[config.mk]
export PLATFORM = asap7
export DESIGN_NAME = const_decoder
export DESIGN_NICKNAME = d
export VERILOG_FILES = /design/src/rtl/const_decoder.sv
export SDC_FILE = /design/constraint.sdc
export NUM_CORES = 1
export LEC_CHECK = 0
export BUFFER_PORTS_ARGS = -buffer_cell BUFx4_ASAP7_75t_R
export CORE_AREA = 1 1 12.3 13.6
export CORNER = TC
export CTS_CLUSTER_SIZE = 24
export DETAILED_ROUTE_END_ITERATION = 12
export DIE_AREA = 0 0 13.3 14.6
export MAX_ROUTING_LAYER = M5
export PLACE_DENSITY = 0.57
export REMOVE_ABC_BUFFERS = 1
export SETUP_SLACK_MARGIN = 2.0
export SLEW_MARGIN = 20
export SYNTH_ARGS = -nofsm -noshare
export SYNTH_HDL_FRONTEND = slang
export SYNTH_SLANG_ARGS = --single-unit
[constraint.sdc]
# times in ps, capacitances in fF
create_clock -name clk -period 280 [get_ports clk]
set_input_delay 56 -clock clk [delete_from_list [all_inputs] [get_ports clk]]
set_output_delay 56 -clock clk [all_outputs]
set_load 0.5 [all_outputs]
[src/rtl/const_decoder.sv]
// Compensation-word decoder: accepts one CONST_W-bit word, checks its header,
// scans the body one position per cycle and reports the accuracy level or an error.
module const_decoder #(
    parameter int ACC_MAX = 11
) (
    input  logic                                 clk,
    input  logic                                 rst_n,
    input  logic                                 in_valid,
    output logic                                 in_ready,
    input  logic [2*ACC_MAX+1:0]                 const_in,
    output logic                                 out_valid,
    input  logic                                 out_ready,
    output logic [$clog2(ACC_MAX+1)-1:0]         acc_out,
    output logic                                 err_out
);

    localparam int CONST_W = 2*ACC_MAX + 2;
    localparam int AW      = $clog2(ACC_MAX + 1);
    localparam int PW      = $clog2(CONST_W + 1);

    typedef enum logic [1:0] {
        IDLE = 2'd0,
        HDR  = 2'd1,
        SCAN = 2'd2,
        DONE = 2'd3
    } state_t;

    state_t               state_q, state_d;
    logic [CONST_W-1:0]   shift_q, shift_d;
    logic [PW-1:0]        pos_q, pos_d;
    logic                 nz_q, nz_d;        // header 10: a nonzero level is expected
    logic                 found_q, found_d;
    logic                 scan_err_q, scan_err_d;
    logic [AW-1:0]        level_q, level_d;
    logic [AW-1:0]        acc_q, acc_d;
    logic                 err_q, err_d;

    always_ff @(posedge clk or negedge rst_n) begin
        if (!rst_n) begin
            state_q    <= IDLE;
            shift_q    <= '0;
            pos_q      <= '0;
            nz_q       <= 1'b0;
            found_q    <= 1'b0;
            scan_err_q <= 1'b0;
            level_q    <= '0;
            acc_q      <= '0;
            err_q      <= 1'b0;
        end else begin
            state_q    <= state_d;
            shift_q    <= shift_d;
            pos_q      <= pos_d;
            nz_q       <= nz_d;
            found_q    <= found_d;
            scan_err_q <= scan_err_d;
            level_q    <= level_d;
            acc_q      <= acc_d;
            err_q      <= err_d;
        end
    end

    always_comb begin
        logic          bit_now;
        logic          f_now;
        logic          e_now;
        logic          fin_err;
        logic [AW-1:0] lv_now;
        logic [PW-1:0] half;

        state_d    = state_q;
        shift_d    = shift_q;
        pos_d      = pos_q;
        nz_d       = nz_q;
        found_d    = found_q;
        scan_err_d = scan_err_q;
        level_d    = level_q;
        acc_d      = acc_q;
        err_d      = err_q;
        bit_now    = shift_q[CONST_W-1];
        f_now      = found_q;
        e_now      = scan_err_q;
        lv_now     = level_q;
        fin_err    = 1'b0;
        half       = (pos_q - PW'(2)) >> 1;

        case (state_q)
            IDLE: begin
                if (in_valid) begin
                    shift_d    = const_in;
                    pos_d      = PW'(3);
                    found_d    = 1'b0;
                    scan_err_d = 1'b0;
                    level_d    = '0;
                    state_d    = HDR;
                end
            end
            HDR: begin
                shift_d = shift_q << 2;
                case (shift_q[CONST_W-1 -: 2])
                    2'b11: begin
                        nz_d    = 1'b0;
                        state_d = SCAN;
                    end
                    2'b10: begin
                        nz_d    = 1'b1;
                        state_d = SCAN;
                    end
                    default: begin
                        err_d   = 1'b1;
                        acc_d   = '0;
                        state_d = DONE;
                    end
                endcase
            end
            SCAN: begin
                shift_d = shift_q << 1;
                pos_d   = pos_q + PW'(1);
                if (bit_now) begin
                    if (found_q || pos_q[0]) begin
                        e_now = 1'b1;
                    end else begin
                        lv_now = AW'(half);
                    end
                    f_now = 1'b1;
                end
                found_d    = f_now;
                scan_err_d = e_now;
                level_d    = lv_now;
                if (pos_q == PW'(CONST_W)) begin
                    fin_err = e_now | (nz_q & ~f_now) | (~nz_q & f_now);
                    err_d   = fin_err;
                    acc_d   = (fin_err || !nz_q) ? '0 : lv_now;
                    state_d = DONE;
                end
            end
            DONE: begin
                if (out_ready) begin
                    acc_d   = '0;
                    err_d   = 1'b0;
                    state_d = IDLE;
                end
            end
            default: state_d = IDLE;
        endcase
    end

    assign in_ready  = (state_q == IDLE);
    assign out_valid = (state_q == DONE);
    assign acc_out   = acc_q;
    assign err_out   = err_q;

endmodule

==> insert_results.sql, run 1 <==
INSERT INTO impl_metrics (metric_group, metric, value, unit) VALUES
('yosys', 'synth_warnings', '1', ''),
('timing', 'clock-skew-final', '3.67', 'ps'),
('critical_path', 'worstPathArrival', '212', 'ps'),
('cells_and_area', 'filler_cell_count', '677', ''),
('grt', 'groute.usage.overall', '6.66', '%'),
('yosys', 'postSynth.asyncResetShare', '100', '%'),
('cts', 'insertion_delay', '57', 'ps'),
('cts', 'clk_pin_slew', '26', 'ps'),
('detailed_routing', 'dr.pass1.iters', '4', ''),
('power', 'total_leakage_power', '35.0', 'nW'),
('grt', 'grt_pass1_vias', '2799', ''),
('cts', 'root_buffer', 'BUFx4_ASAP7_75t_R', ''),
('die', 'die_w', '13.3', 'µm'),
('critical_path', 'reg2regPathDepth', '5', ''),
('timing', 'timing.final.setup_violations', '0', ''),
('detailed_routing', 'drc', '0', ''),
('power', 'power_frac_seq', '30.5', '%'),
('timing', 'max-slew-margin-rel', '65.0', '%'),
('detailed_routing', 'dr_total_vias', '2920', ''),
('power', 'internal_power', '0.656', 'mW'),
('yosys', 'post_synth_num_cell_types', '34', ''),
('outcome', 'outcome', 'completed', ''),
('timing', 'tightestPinTransition', '112', 'ps'),
('placement', 'hpwlAfterDp', '560', 'µm'),
('timing', 'rsz_0062_raised_after_global_routing', 'no', ''),
('yosys', 'synthMostInstantiatedCell', 'OA21x2_ASAP7_75t_R', ''),
('critical_path', 'setup.reg_to_reg.worst_slack', '16', 'ps'),
('cells_and_area', 'finalNetCount', '390', ''),
('placement', 'placement.io_buffers', '34', ''),
('yosys', 'synth_top_cells_by_area', 'DFFASRHQNx1_ASAP7_75t_R (40%), OA21x2_ASAP7_75t_R (12%), OAI22x1_ASAP7_75t_R (8.6%)', ''),
('die', 'floorplan.die.height', '14.6', 'µm'),
('grt', 'grtUsagem2', '11.9', '%'),
('timing', 'period_minus_slack', '268', 'ps'),
('yosys', 'post-synth-top-area-fraction', '39.9', '%'),
('timing', 'max_clock_freq', '3730', 'MHz'),
('critical_path', 'criticalPathCategory', 'register to primary output', ''),
('critical_path', 'worst-endpoint-required', '224', 'ps'),
('cells_and_area', 'utilization', '35.5', '%'),
('cts', 'cts_htree_levels', '2', ''),
('power', 'power.switching', '0.459', 'mW'),
('placement', 'dp_cells', '443', ''),
('power', 'power.combinational.fraction', '59.0', '%'),
('worst_hold_path', 'hp-class', 'primary input to async pin', ''),
('grt', 'groute.layer.m3.usage', '10.2', '%'),
('detailed_routing', 'wl', '782', 'µm'),
('placement', 'globalplace.congestion', '0.583', ''),
('yosys', 'synthTopCellsByCount', 'OA21x2_ASAP7_75t_R (50), DFFASRHQNx1_ASAP7_75t_R (43), NAND2x1_ASAP7_75t_R (25), OR3x1_ASAP7_75t_R (25), OAI22x1_ASAP7_75t_R (24)', ''),
('yosys', 'synth_sequential_area_ratio', '39.9', '%'),
('cells_and_area', 'final_layout_size_suffix_gt1_share', '39.7', '%'),
('cts', 'clockBufferDepth', '2', ''),
('die', 'die_area', '194', 'µm²'),
('cells_and_area', 'stdcell_count', '455', ''),
('cells_and_area', 'antenna-diode-count', '0', ''),
('detailed_routing', 'viasPerCell', '6.42', ''),
('yosys', 'synth_top_cell_by_area', 'DFFASRHQNx1_ASAP7_75t_R', ''),
('cts', 'cts_repair_resize_count', '0', ''),
('yosys', 'yosys_most_used_dff', 'DFFASRHQNx1_ASAP7_75t_R', ''),
('timing', 'final-hold-violation-count', '0', ''),
('cells_and_area', 'areaGrowthSynthToFinish', '21.2', '%'),
('die', 'ioPinCount', '35', ''),
('grt', 'grt_pass1_wl', '1.31', 'mm'),
('yosys', 'syn-instance-count', '284', ''),
('yosys', 'synth_register_bits', '43', ''),
('timing', 'drv_slew', '0', ''),
('die', 'rows', '46', ''),
('detailed_routing', 'routedWlPerCell', '1.72', 'µm'),
('cts', 'tritoncts', 'done', ''),
('cts', 'holdBufCountCts', '0', ''),
('cts', 'cts_inserted_buffers', '5', ''),
('cts', 'cts_setup_buffers', '4', ''),
('power', 'vdd_drop_max', '6340', 'µV');
metal layers:
| metal | routed length [µm] | vias up | share of wire (%) |
|---|---|---|---|
| M1 | - | 1121 | - |
| M2 | 320 | 1644 | 41 |
| M3 | 392 | 132 | 50 |
| M4 | 45 | 23 | 5.8 |
| M5 | 23 | 0 | 2.9 |
| M6 | 0 | 0 | 0 |
| M7 | 0 | - | 0 |
critical path, stage by stage, from the launching register on:
cell                     delay [ps]
DFFASRHQNx1_ASAP7_75t_R          80
OR2x2_ASAP7_75t_R                37
INVx2_ASAP7_75t_R                12
BUFx4_ASAP7_75t_R                25
power by group through the flow:
stage                     combinational (mW)  sequential (mW)  clock [mW]
after floorplan                        0.479            0.386           0
after global routing                   0.692            0.346       0.125
after CTS                              0.661            0.340       0.120
final                                  0.658            0.340       0.117
after global placement                 0.641            0.352           0
after detailed placement               0.643            0.352           0
layout by cell type, fill, tap and decap left out, drive strengths merged:
cell type	n
OA211	6
AO31	4
XNOR2	4
OA21	50
OR4	1
AOI21	4
OR3	25
AO221	1
AO32	5
AND4	2
AOI221	4
DFFASRHQN	43
INV	23
OR2	1
NOR2	5
TIEHI	43
OA31	1
OAI22	24
AND2	8
AO21	10
AND3	3
BUF	64
OR5	1
OAI21	3
NAND2	26
AOI22	2
kinds of logic (layout without fill, tap and decap cells):
group	Yosys count	in the layout	synth area share [%]
DFF	43	43	39.9
and+or+nand+nor	72	72	16.0
other	1	43	0.107
xor gates and xnor gates	4	4	1.57
AOI/OAI and AO/OA	114	114	34.2
buffers and inverters	50	87	8.20
metrics by stage:
stage / instance area, µm² / setup TNS (ps) / total power, mW / hold WS, ps / setup slack (ps)
CTS: 49.5 / 0 / 1.12 / 13.7 / 10.8
finish: 49.5 / 0 / 1.12 / 9.91 / 11.8
detailed placement: 48.3 / 0 / 0.995 / 60.0 / 11.9
global placement: 48.3 / 0 / 0.993 / 59.6 / 15.4
global route: 49.5 / 0 / 1.16 / 10.3 / 4.95
floorplan: 40.4 / -9821 / 0.866 / 34.8 / -272
registers in the layout, summed over array words and instances (netlist names):
| signal | flops |
|---|---|
| err_out | 1 |
| shift_q | 24 |
| level_q | 4 |
| pos_q | 5 |
| found_q | 1 |
| state_q | 2 |
| scan_err_q | 1 |
| nz_q | 1 |
| acc_out | 4 |
worst max path at each step:
stage | start | endpoint | cells after the start
6_report | state_q[1] | out_valid | 3
5_1_grt | state_q[1] | out_valid | 3
4_1_cts | state_q[1] | out_valid | 3
3_5_place_dp | state_q[0] | pos_q[3] | 4
3_3_place_gp | state_q[1] | acc_out[1] | 4
2_1_floorplan | state_q[1] | shift_q[10] | 4
cell type report:
type,count,area [µm²],area share (%)
inverter,23,1.05,2.12
multi-input combinational,190,21.2,42.8
tap,92,2.68,5.41
tie,43,1.88,3.80
clock buffer,8,0.933,1.88
sequential,43,16.3,32.9
timing repair buffer,56,5.51,11.1
(Power assumes the default switching activity.)
==> run 2, diff against run 1 <==
- ABC_AREA: unset -> 1
- CORE_AREA: 1 1 12.3 13.6 -> 1 1 12 13.2
- DIE_AREA: 0 0 13.3 14.6 -> 0 0 13 14.2
==> insert_results.sql, run 2 <==
INSERT INTO impl_metrics (metric_group, metric, value, unit) VALUES
('outcome', 'outcome', 'completed', ''),
('timing', 'timing.final.setup_violations', '0', ''),
('yosys', 'yosys_most_used_dff', 'DFFASRHQNx1_ASAP7_75t_R', ''),
('critical_path', 'worst-path-max-fanout', '3', ''),
('cells_and_area', 'filler_cell_count', '656', ''),
('grt', 'grt_max_degree', '44', ''),
('timing', 'final-hold-violation-count', '0', ''),
('yosys', 'synth_warnings', '1', ''),
('critical_path', 'list_of_cells_traversed_by_the_critical_path', 'BUFx3 -> AND2x4 -> BUFx4', ''),
('placement', 'globalplace.congestion', '0.533', ''),
('flow_run', 'max_cap_viols', '0', ''),
('timing', 'clock-skew-final', '3.17', 'ps'),
('die', 'core_region_area', '130', 'µm²'),
('cts', 'tritoncts', 'done', ''),
('detailed_routing', 'dr_total_vias', '2552', ''),
('critical_path', 'setup.reg_to_reg.worst_slack', '29', 'ps'),
('critical_path', 'criticalPathCategory', 'register to primary output', ''),
('cells_and_area', 'largest_registers', 'shift_q x24, pos_q x5', ''),
('die', 'rows', '44', ''),
('critical_path', 'worst-endpoint-required', '224', 'ps'),
('placement', 'dpl_cell_area', '46.0', 'µm²'),
('cells_and_area', 'antenna-diode-count', '0', ''),
('power', 'power.switching', '0.584', 'mW'),
('yosys', 'synth_register_bits', '43', ''),
('critical_path', 'cp-startpoint', 'state_q[1]', ''),
('timing', 'rsz_0062_raised_after_global_routing', 'no', ''),
('cells_and_area', 'finalNetCount', '374', ''),
('critical_path', 'crit_path_end_kind', 'primary output', ''),
('yosys', 'syn-instance-count', '269', ''),
('cts', 'cts_setup_buffers', '0', ''),
('grt', 'grt_overflow', '0', ''),
('cts', 'clkSinkCount', '43', ''),
('worst_hold_path', 'hp-class', 'primary input to async pin', ''),
('die', 'die_w', '13', 'µm'),
('power', 'power.combinational.fraction', '59.5', '%'),
('cts', 'cts_repair_resize_count', '0', ''),
('yosys', 'synth_top_cell_by_area', 'DFFASRHQNx1_ASAP7_75t_R', ''),
('die', 'die_area', '185', 'µm²'),
('detailed_routing', 'drc', '0', ''),
('cells_and_area', 'layout.cells.most_common_list', 'DFFASRHQNx1_ASAP7_75t_R (43), TIEHIx1_ASAP7_75t_R (43), INVx1_ASAP7_75t_R (39), BUFx4_ASAP7_75t_R (39), OAI21x1_ASAP7_75t_R (35)', ''),
('detailed_routing', 'dr.first_iter.drc_count', '56', ''),
('critical_path', 'timing.rr.start', 'state_q[1]', ''),
('yosys', 'postSynth.asyncResetShare', '100', '%'),
('yosys', 'synthMostInstantiatedCell', 'DFFASRHQNx1_ASAP7_75t_R', ''),
('cts', 'cts_inserted_buffers', '5', ''),
('cts', 'cts_htree_levels', '2', ''),
('grt', 'grt_pass1_vias', '2499', ''),
('yosys', 'synthTopCellsByCount', 'DFFASRHQNx1_ASAP7_75t_R (43), INVx1_ASAP7_75t_R (39), OAI21x1_ASAP7_75t_R (35), NAND2x1_ASAP7_75t_R (30), AOI22x1_ASAP7_75t_R (28)', ''),
('timing', 'max_clock_freq', '3710', 'MHz'),
('cells_and_area', 'areaGrowthSynthToFinish', '22.3', '%'),
('detailed_routing', 'postRouteAntennaNets', '0', ''),
('yosys', 'avgSynthCellArea', '0.143', 'µm²'),
('yosys', 'post-synth-top-area-fraction', '42.3', '%'),
('timing', 'drv_slew', '0', ''),
('cts', 'holdBufCountCts', '0', ''),
('power', 'internal_power', '0.669', 'mW'),
('timing', 'period_minus_slack', '270', 'ps'),
('power', 'power_frac_seq', '29.4', '%'),
('timing', 'fin_setup_tns', '0', 'ps'),
('yosys', 'synth_top_cells_by_area', 'DFFASRHQNx1_ASAP7_75t_R (42%), AOI22x1_ASAP7_75t_R (11%), OAI21x1_ASAP7_75t_R (11%)', ''),
('critical_path', 'critPathLaunchType', 'register', ''),
('yosys', 'post_synth_num_cell_types', '27', ''),
('critical_path', 'worstPathArrival', '214', 'ps'),
('timing', 'max-slew-margin-rel', '62.6', '%'),
('power', 'clkPwrFrac', '11.1', '%'),
('grt', 'grt_pass1_wl', '1.17', 'mm'),
('cts', 'root_buffer', 'BUFx4_ASAP7_75t_R', ''),
('cts', 'clockBufferDepth', '2', ''),
('power', 'total_leakage_power', '30.9', 'nW'),
('critical_path', 'crit_path_end', 'in_ready', ''),
('die', 'ioPinCount', '35', ''),
('placement', 'placement.io_buffers', '34', ''),
('critical_path', 'worstReg2RegEnd', 'shift_q[8]', ''),
('grt', 'groute.usage.overall', '6.31', '%'),
('die', 'start_util', '29.6', '%'),
('cells_and_area', 'largest_register_ffs', '24', ''),
('cells_and_area', 'final_layout_size_suffix_gt1_share', '23.3', '%'),
('cells_and_area', 'layout.cell_area.non_filler', '47.1', 'µm²'),
('timing', 'tightestPinTransition', '120', 'ps'),
('yosys', 'synth_sequential_area_ratio', '42.3', '%'),
('critical_path', 'timing.critical_path.slowest_stage_cell', 'DFFASRHQNx1_ASAP7_75t_R', ''),
('yosys', 'cell_area_after_technology_mapping', '38.5', 'µm²'),
('placement', 'hpwlAfterDp', '492', 'µm'),
('detailed_routing', 'dr.pass1.iters', '3', ''),
('placement', 'dp_cells', '427', ''),
('cells_and_area', 'stdcell_count', '435', ''),
('power', 'vdd_drop_max', '7780', 'µV'),
('timing', 'post-route-period-util', '96.4', '%'),
('power', 'sw_frac_of_total', '46.6', '%'),
('detailed_routing', 'wl', '686', 'µm'),
('cts', 'insertion_delay', '57', 'ps'),
('critical_path', 'worst_path_largest_cell_delay', '78', 'ps'),
('detailed_routing', 'viasPerCell', '5.87', ''),
('detailed_routing', 'routedWlPerCell', '1.58', 'µm'),
('die', 'floorplan.die.height', '14.2', 'µm'),
('cts', 'clk_pin_slew', '26', 'ps'),
('critical_path', 'reg2regPathDepth', '7', ''),
('cells_and_area', 'regMostFlops', 'shift_q', ''),
('power', 'cellPowerDensity', '26600', 'nW/µm²');
-- run 2: cell types whose count changed in the layout (fill, tap and decap cells not counted), moves of 6 or more --
| cell | before | now |
|---|---|---|
| AOI22x1_ASAP7_75t_R | 2 | 28 |
| OA211x2_ASAP7_75t_R | 6 | 0 |
| OAI22x1_ASAP7_75t_R | 24 | 2 |
| INVx1_ASAP7_75t_R | 20 | 39 |
| OR3x1_ASAP7_75t_R | 25 | 1 |
| AO21x1_ASAP7_75t_R | 10 | 23 |
| OA21x2_ASAP7_75t_R | 50 | 10 |
| BUFx3_ASAP7_75t_R | 20 | 6 |
| OAI21x1_ASAP7_75t_R | 3 | 35 |
-- run 2: per-layer routing --
metal	vias up	GRT usage, %	wire length, µm
M7	-	-	0
M6	0	-	0
M5	0	1.22	16
M4	17	1.22	41
M3	104	9.69	343
M2	1428	11.5	284
M1	1003	-	-
-- run 2: worst min-delay path by stage --
stage | slack (ps) | startpoint | to
finish | 9 | rst_n | shift_q[10]
CTS | 16 | rst_n | shift_q[10]
global placement | 56 | shift_q[18] | shift_q[18]
detailed placement | 56 | shift_q[12] | shift_q[12]
floorplan | 35 | rst_n | acc_out[0]
global route | 14 | rst_n | shift_q[8]
-- run 2: worst max-delay path, delay by kind of cell (launching register included) --
kind          cells  cell delay [ps]
flops             1               78
buf+inv           2               58
simple gates      1               21
-- run 2: stage by stage --
stage | setup WS [ps] | hold WS, ps | util [%] | power (mW)
after CTS | 9.28 | 16.4 | 36.2 | 1.26
after floorplan | -83.4 | 34.8 | - | 0.983
after global placement | 29.2 | 56.4 | 35.3 | 1.12
after detailed placement | 27.7 | 56.3 | 35.3 | 1.13
after global routing | 5.03 | 13.9 | 36.2 | 1.31
final | 10.2 | 8.58 | 36.2 | 1.25
-- run 2: cells by family after synthesis --
logic type             after synthesis  share of synthesized area (%)
AND/OR/NAND/NOR                     52                           13.7
other                                1                          0.114
AO/OA/AOI/OAI                      107                           32.6
flip-flops                          43                           42.3
buffers and inverters               61                           9.27
XOR/XNOR                             5                           2.08
-- run 2: power groups by stage --
stage	clock network (mW)	logic, mW	registers (mW)
3_5_place_dp	0	0.752	0.374
5_1_grt	0.145	0.789	0.375
4_1_cts	0.140	0.754	0.369
3_3_place_gp	0	0.750	0.373
6_report	0.139	0.746	0.368
2_1_floorplan	0	0.611	0.372
-- run 2: final cells by class --
class                   count  area [µm²]  share of cell area [%]
repair buffers             44        4.58                    9.71
flip-flops and latches     43        16.3                    34.6
clock buffers               8        1.12                    2.38
tie cells                  43        1.88                    3.99
well taps                  88        2.57                    5.44
multi-input cells         164        18.6                    39.5
inverters                  45        2.07                    4.39
==> run 3, diff against run 2 <==
- clock period: 280 -> 340 ps (I/O delays scaled with it)
==> insert_results.sql, run 3 (synthesis results as in run 2) <==
INSERT INTO impl_metrics (metric_group, metric, value, unit) VALUES
('outcome', 'outcome', 'completed', ''),
('grt', 'grt_pass1_wl', '1.17', 'mm'),
('critical_path', 'cp-startpoint', 'state_q[1]', ''),
('critical_path', 'worst_path_largest_cell_delay', '92', 'ps'),
('cells_and_area', 'layout.cells.most_common_list', 'DFFASRHQNx1_ASAP7_75t_R (43), TIEHIx1_ASAP7_75t_R (43), INVx1_ASAP7_75t_R (39), BUFx4_ASAP7_75t_R (39), OAI21x1_ASAP7_75t_R (35)', ''),
('detailed_routing', 'routedWlPerCell', '1.64', 'µm'),
('timing', 'timing.final.setup_violations', '0', ''),
('cells_and_area', 'largest_registers', 'shift_q x24, pos_q x5', ''),
('grt', 'groute.usage.overall', '6.38', '%'),
('cts', 'clockBufferDepth', '2', ''),
('timing', 'clock-skew-final', '4.45', 'ps'),
('placement', 'hpwlAfterDp', '487', 'µm'),
('critical_path', 'setup.reg_to_reg.worst_slack', '58', 'ps'),
('timing', 'max-slew-margin-rel', '58.6', '%'),
('critical_path', 'timing.rr.start', 'state_q[1]', ''),
('power', 'vdd_drop_max', '6040', 'µV'),
('cts', 'root_buffer', 'BUFx4_ASAP7_75t_R', ''),
('critical_path', 'worstPathArrival', '321', 'ps'),
('grt', 'grt_overflow', '0', ''),
('timing', 'fin_hold_ws', '22.1', 'ps'),
('grt', 'grt_max_degree', '44', ''),
('cts', 'cts_setup_buffers', '0', ''),
('grt', 'grt_pass1_vias', '2488', ''),
('cells_and_area', 'largest_register_ffs', '24', ''),
('cells_and_area', 'antenna-diode-count', '0', ''),
('cts', 'tritoncts', 'done', ''),
('cts', 'clk_pin_slew', '27', 'ps'),
('cells_and_area', 'regMostFlops', 'shift_q', ''),
('cts', 'cts_htree_levels', '2', ''),
('timing', 'final-hold-violation-count', '0', ''),
('critical_path', 'criticalPathCategory', 'register to register', ''),
('cts', 'holdBufCountCts', '0', ''),
('die', 'core_region_area', '130', 'µm²'),
('cts', 'cts_repair_resize_count', '0', ''),
('power', 'total_leakage_power', '29.5', 'nW'),
('detailed_routing', 'postRouteAntennaNets', '0', ''),
('die', 'start_util', '29.6', '%'),
('detailed_routing', 'dr.first_iter.drc_count', '19', ''),
('placement', 'preCtsSetupSlack', '56.3', 'ps'),
('die', 'ioPinCount', '35', ''),
('cells_and_area', 'stdcell_count', '431', ''),
('critical_path', 'reg2regPathDepth', '6', ''),
('placement', 'placement.io_buffers', '34', ''),
('timing', 'max_clock_freq', '3550', 'MHz'),
('placement', 'dp_cells', '423', ''),
('detailed_routing', 'wl', '705', 'µm'),
('placement', 'globalplace.congestion', '0.536', ''),
('timing', 'tightestPinTransition', '133', 'ps'),
('cts', 'cts_inserted_buffers', '5', ''),
('cts', 'clkSinkCount', '43', ''),
('detailed_routing', 'viasPerCell', '5.79', ''),
('worst_hold_path', 'hp-class', 'primary input to async pin', ''),
('detailed_routing', 'dr.pass1.iters', '4', ''),
('detailed_routing', 'dr_total_vias', '2497', ''),
('timing', 'period_minus_slack', '282', 'ps'),
('critical_path', 'timing.critical_path.slowest_stage_cell', 'DFFASRHQNx1_ASAP7_75t_R', ''),
('cts', 'insertion_delay', '59', 'ps'),
('timing', 'post-route-period-util', '82.9', '%'),
('flow_run', 'max_cap_viols', '0', ''),
('cells_and_area', 'final_layout_size_suffix_gt1_share', '22.4', '%'),
('power', 'cellPowerDensity', '21500', 'nW/µm²'),
('critical_path', 'worst-endpoint-required', '379', 'ps'),
('cells_and_area', 'finalNetCount', '370', ''),
('critical_path', 'crit_path_end_kind', 'register', ''),
('critical_path', 'crit_path_end', 'shift_q[3]', ''),
('critical_path', 'worst-path-max-fanout', '23', ''),
('timing', 'rsz_0062_raised_after_global_routing', 'no', ''),
('cells_and_area', 'utilization', '35.6', '%'),
('detailed_routing', 'drc', '0', ''),
('critical_path', 'list_of_cells_traversed_by_the_critical_path', 'INVx2 -> NOR2x2 -> NOR2x2 -> NAND2x1 -> AO21x1 -> OAI21x1', ''),
('critical_path', 'cpMostUsedCell', 'NOR2x2_ASAP7_75t_R', ''),
('critical_path', 'worstReg2RegEnd', 'shift_q[3]', ''),
('critical_path', 'critPathLaunchType', 'register', ''),
('die', 'die_w', '13', 'µm'),
('cells_and_area', 'areaGrowthSynthToFinish', '20.2', '%'),
('die', 'rows', '44', ''),
('die', 'die_area', '185', 'µm²'),
('timing', 'postLayoutSetupSlackWorst', '58.2', 'ps'),
('die', 'floorplan.die.height', '14.2', 'µm'),
('timing', 'drv_slew', '0', '');
[run 3: worst min-delay path by stage]
stage / start / to / slack [ps] / cells past startpoint
floorplan: rst_n / acc_out[0] / 47 / 0
global placement: scan_err_q / scan_err_q / 56 / 1
detailed placement: scan_err_q / scan_err_q / 56 / 1
CTS: rst_n / shift_q[8] / 27 / 1
global route: rst_n / shift_q[8] / 26 / 1
finish: rst_n / shift_q[10] / 22 / 1
[run 3: final cells by class]
| cell class | count | area (µm²) |
|---|---|---|
| fill | 623 | 83.9 |
| timing repair buffer | 40 | 3.99 |
| clock inverter | 2 | 0.175 |
| tie | 43 | 1.88 |
| clock buffer | 6 | 0.714 |
| sequential | 43 | 16.3 |
| tap | 88 | 2.57 |
| multi-input combinational | 164 | 18.6 |
| inverter | 45 | 2.07 |
[run 3: per-stage QoR]
step                setup TNS, ps  total power, mW  cell area [µm²]
finish                          0            0.994             46.3
global route                    0             1.04             46.3
CTS                             0             1.00             46.3
detailed placement              0            0.908             45.4
global placement                0            0.903             45.4
floorplan                    -410            0.810             38.9
[run 3: layer usage]
layer | GRT usage (%) | routed length (µm) | up-vias | share of wire (%)
M1 | - | - | 995 | -
M2 | 11.1 | 303 | 1411 | 43
M3 | 10.2 | 354 | 75 | 50
M4 | 1.31 | 30 | 16 | 4.3
M5 | 1.26 | 17 | 0 | 2.4
M6 | - | 0 | 0 | 0
M7 | - | 0 | - | 0
[run 3: critical path: cells and delay by family (launching register included)]
kind	cells	cell delay, ps
flip-flops	1	92
buffers and inverters	1	31
AO/OA/AOI/OAI	2	36
AND/OR/NAND/NOR	3	97
[run 3: report_power, final]
group          total [mW]  internal (mW)  switching, mW  leakage (nW)
Clock              0.0963         0.0422         0.0541          1.11
Sequential          0.302          0.236         0.0657          7.20
Combinational       0.596          0.234          0.362          21.2
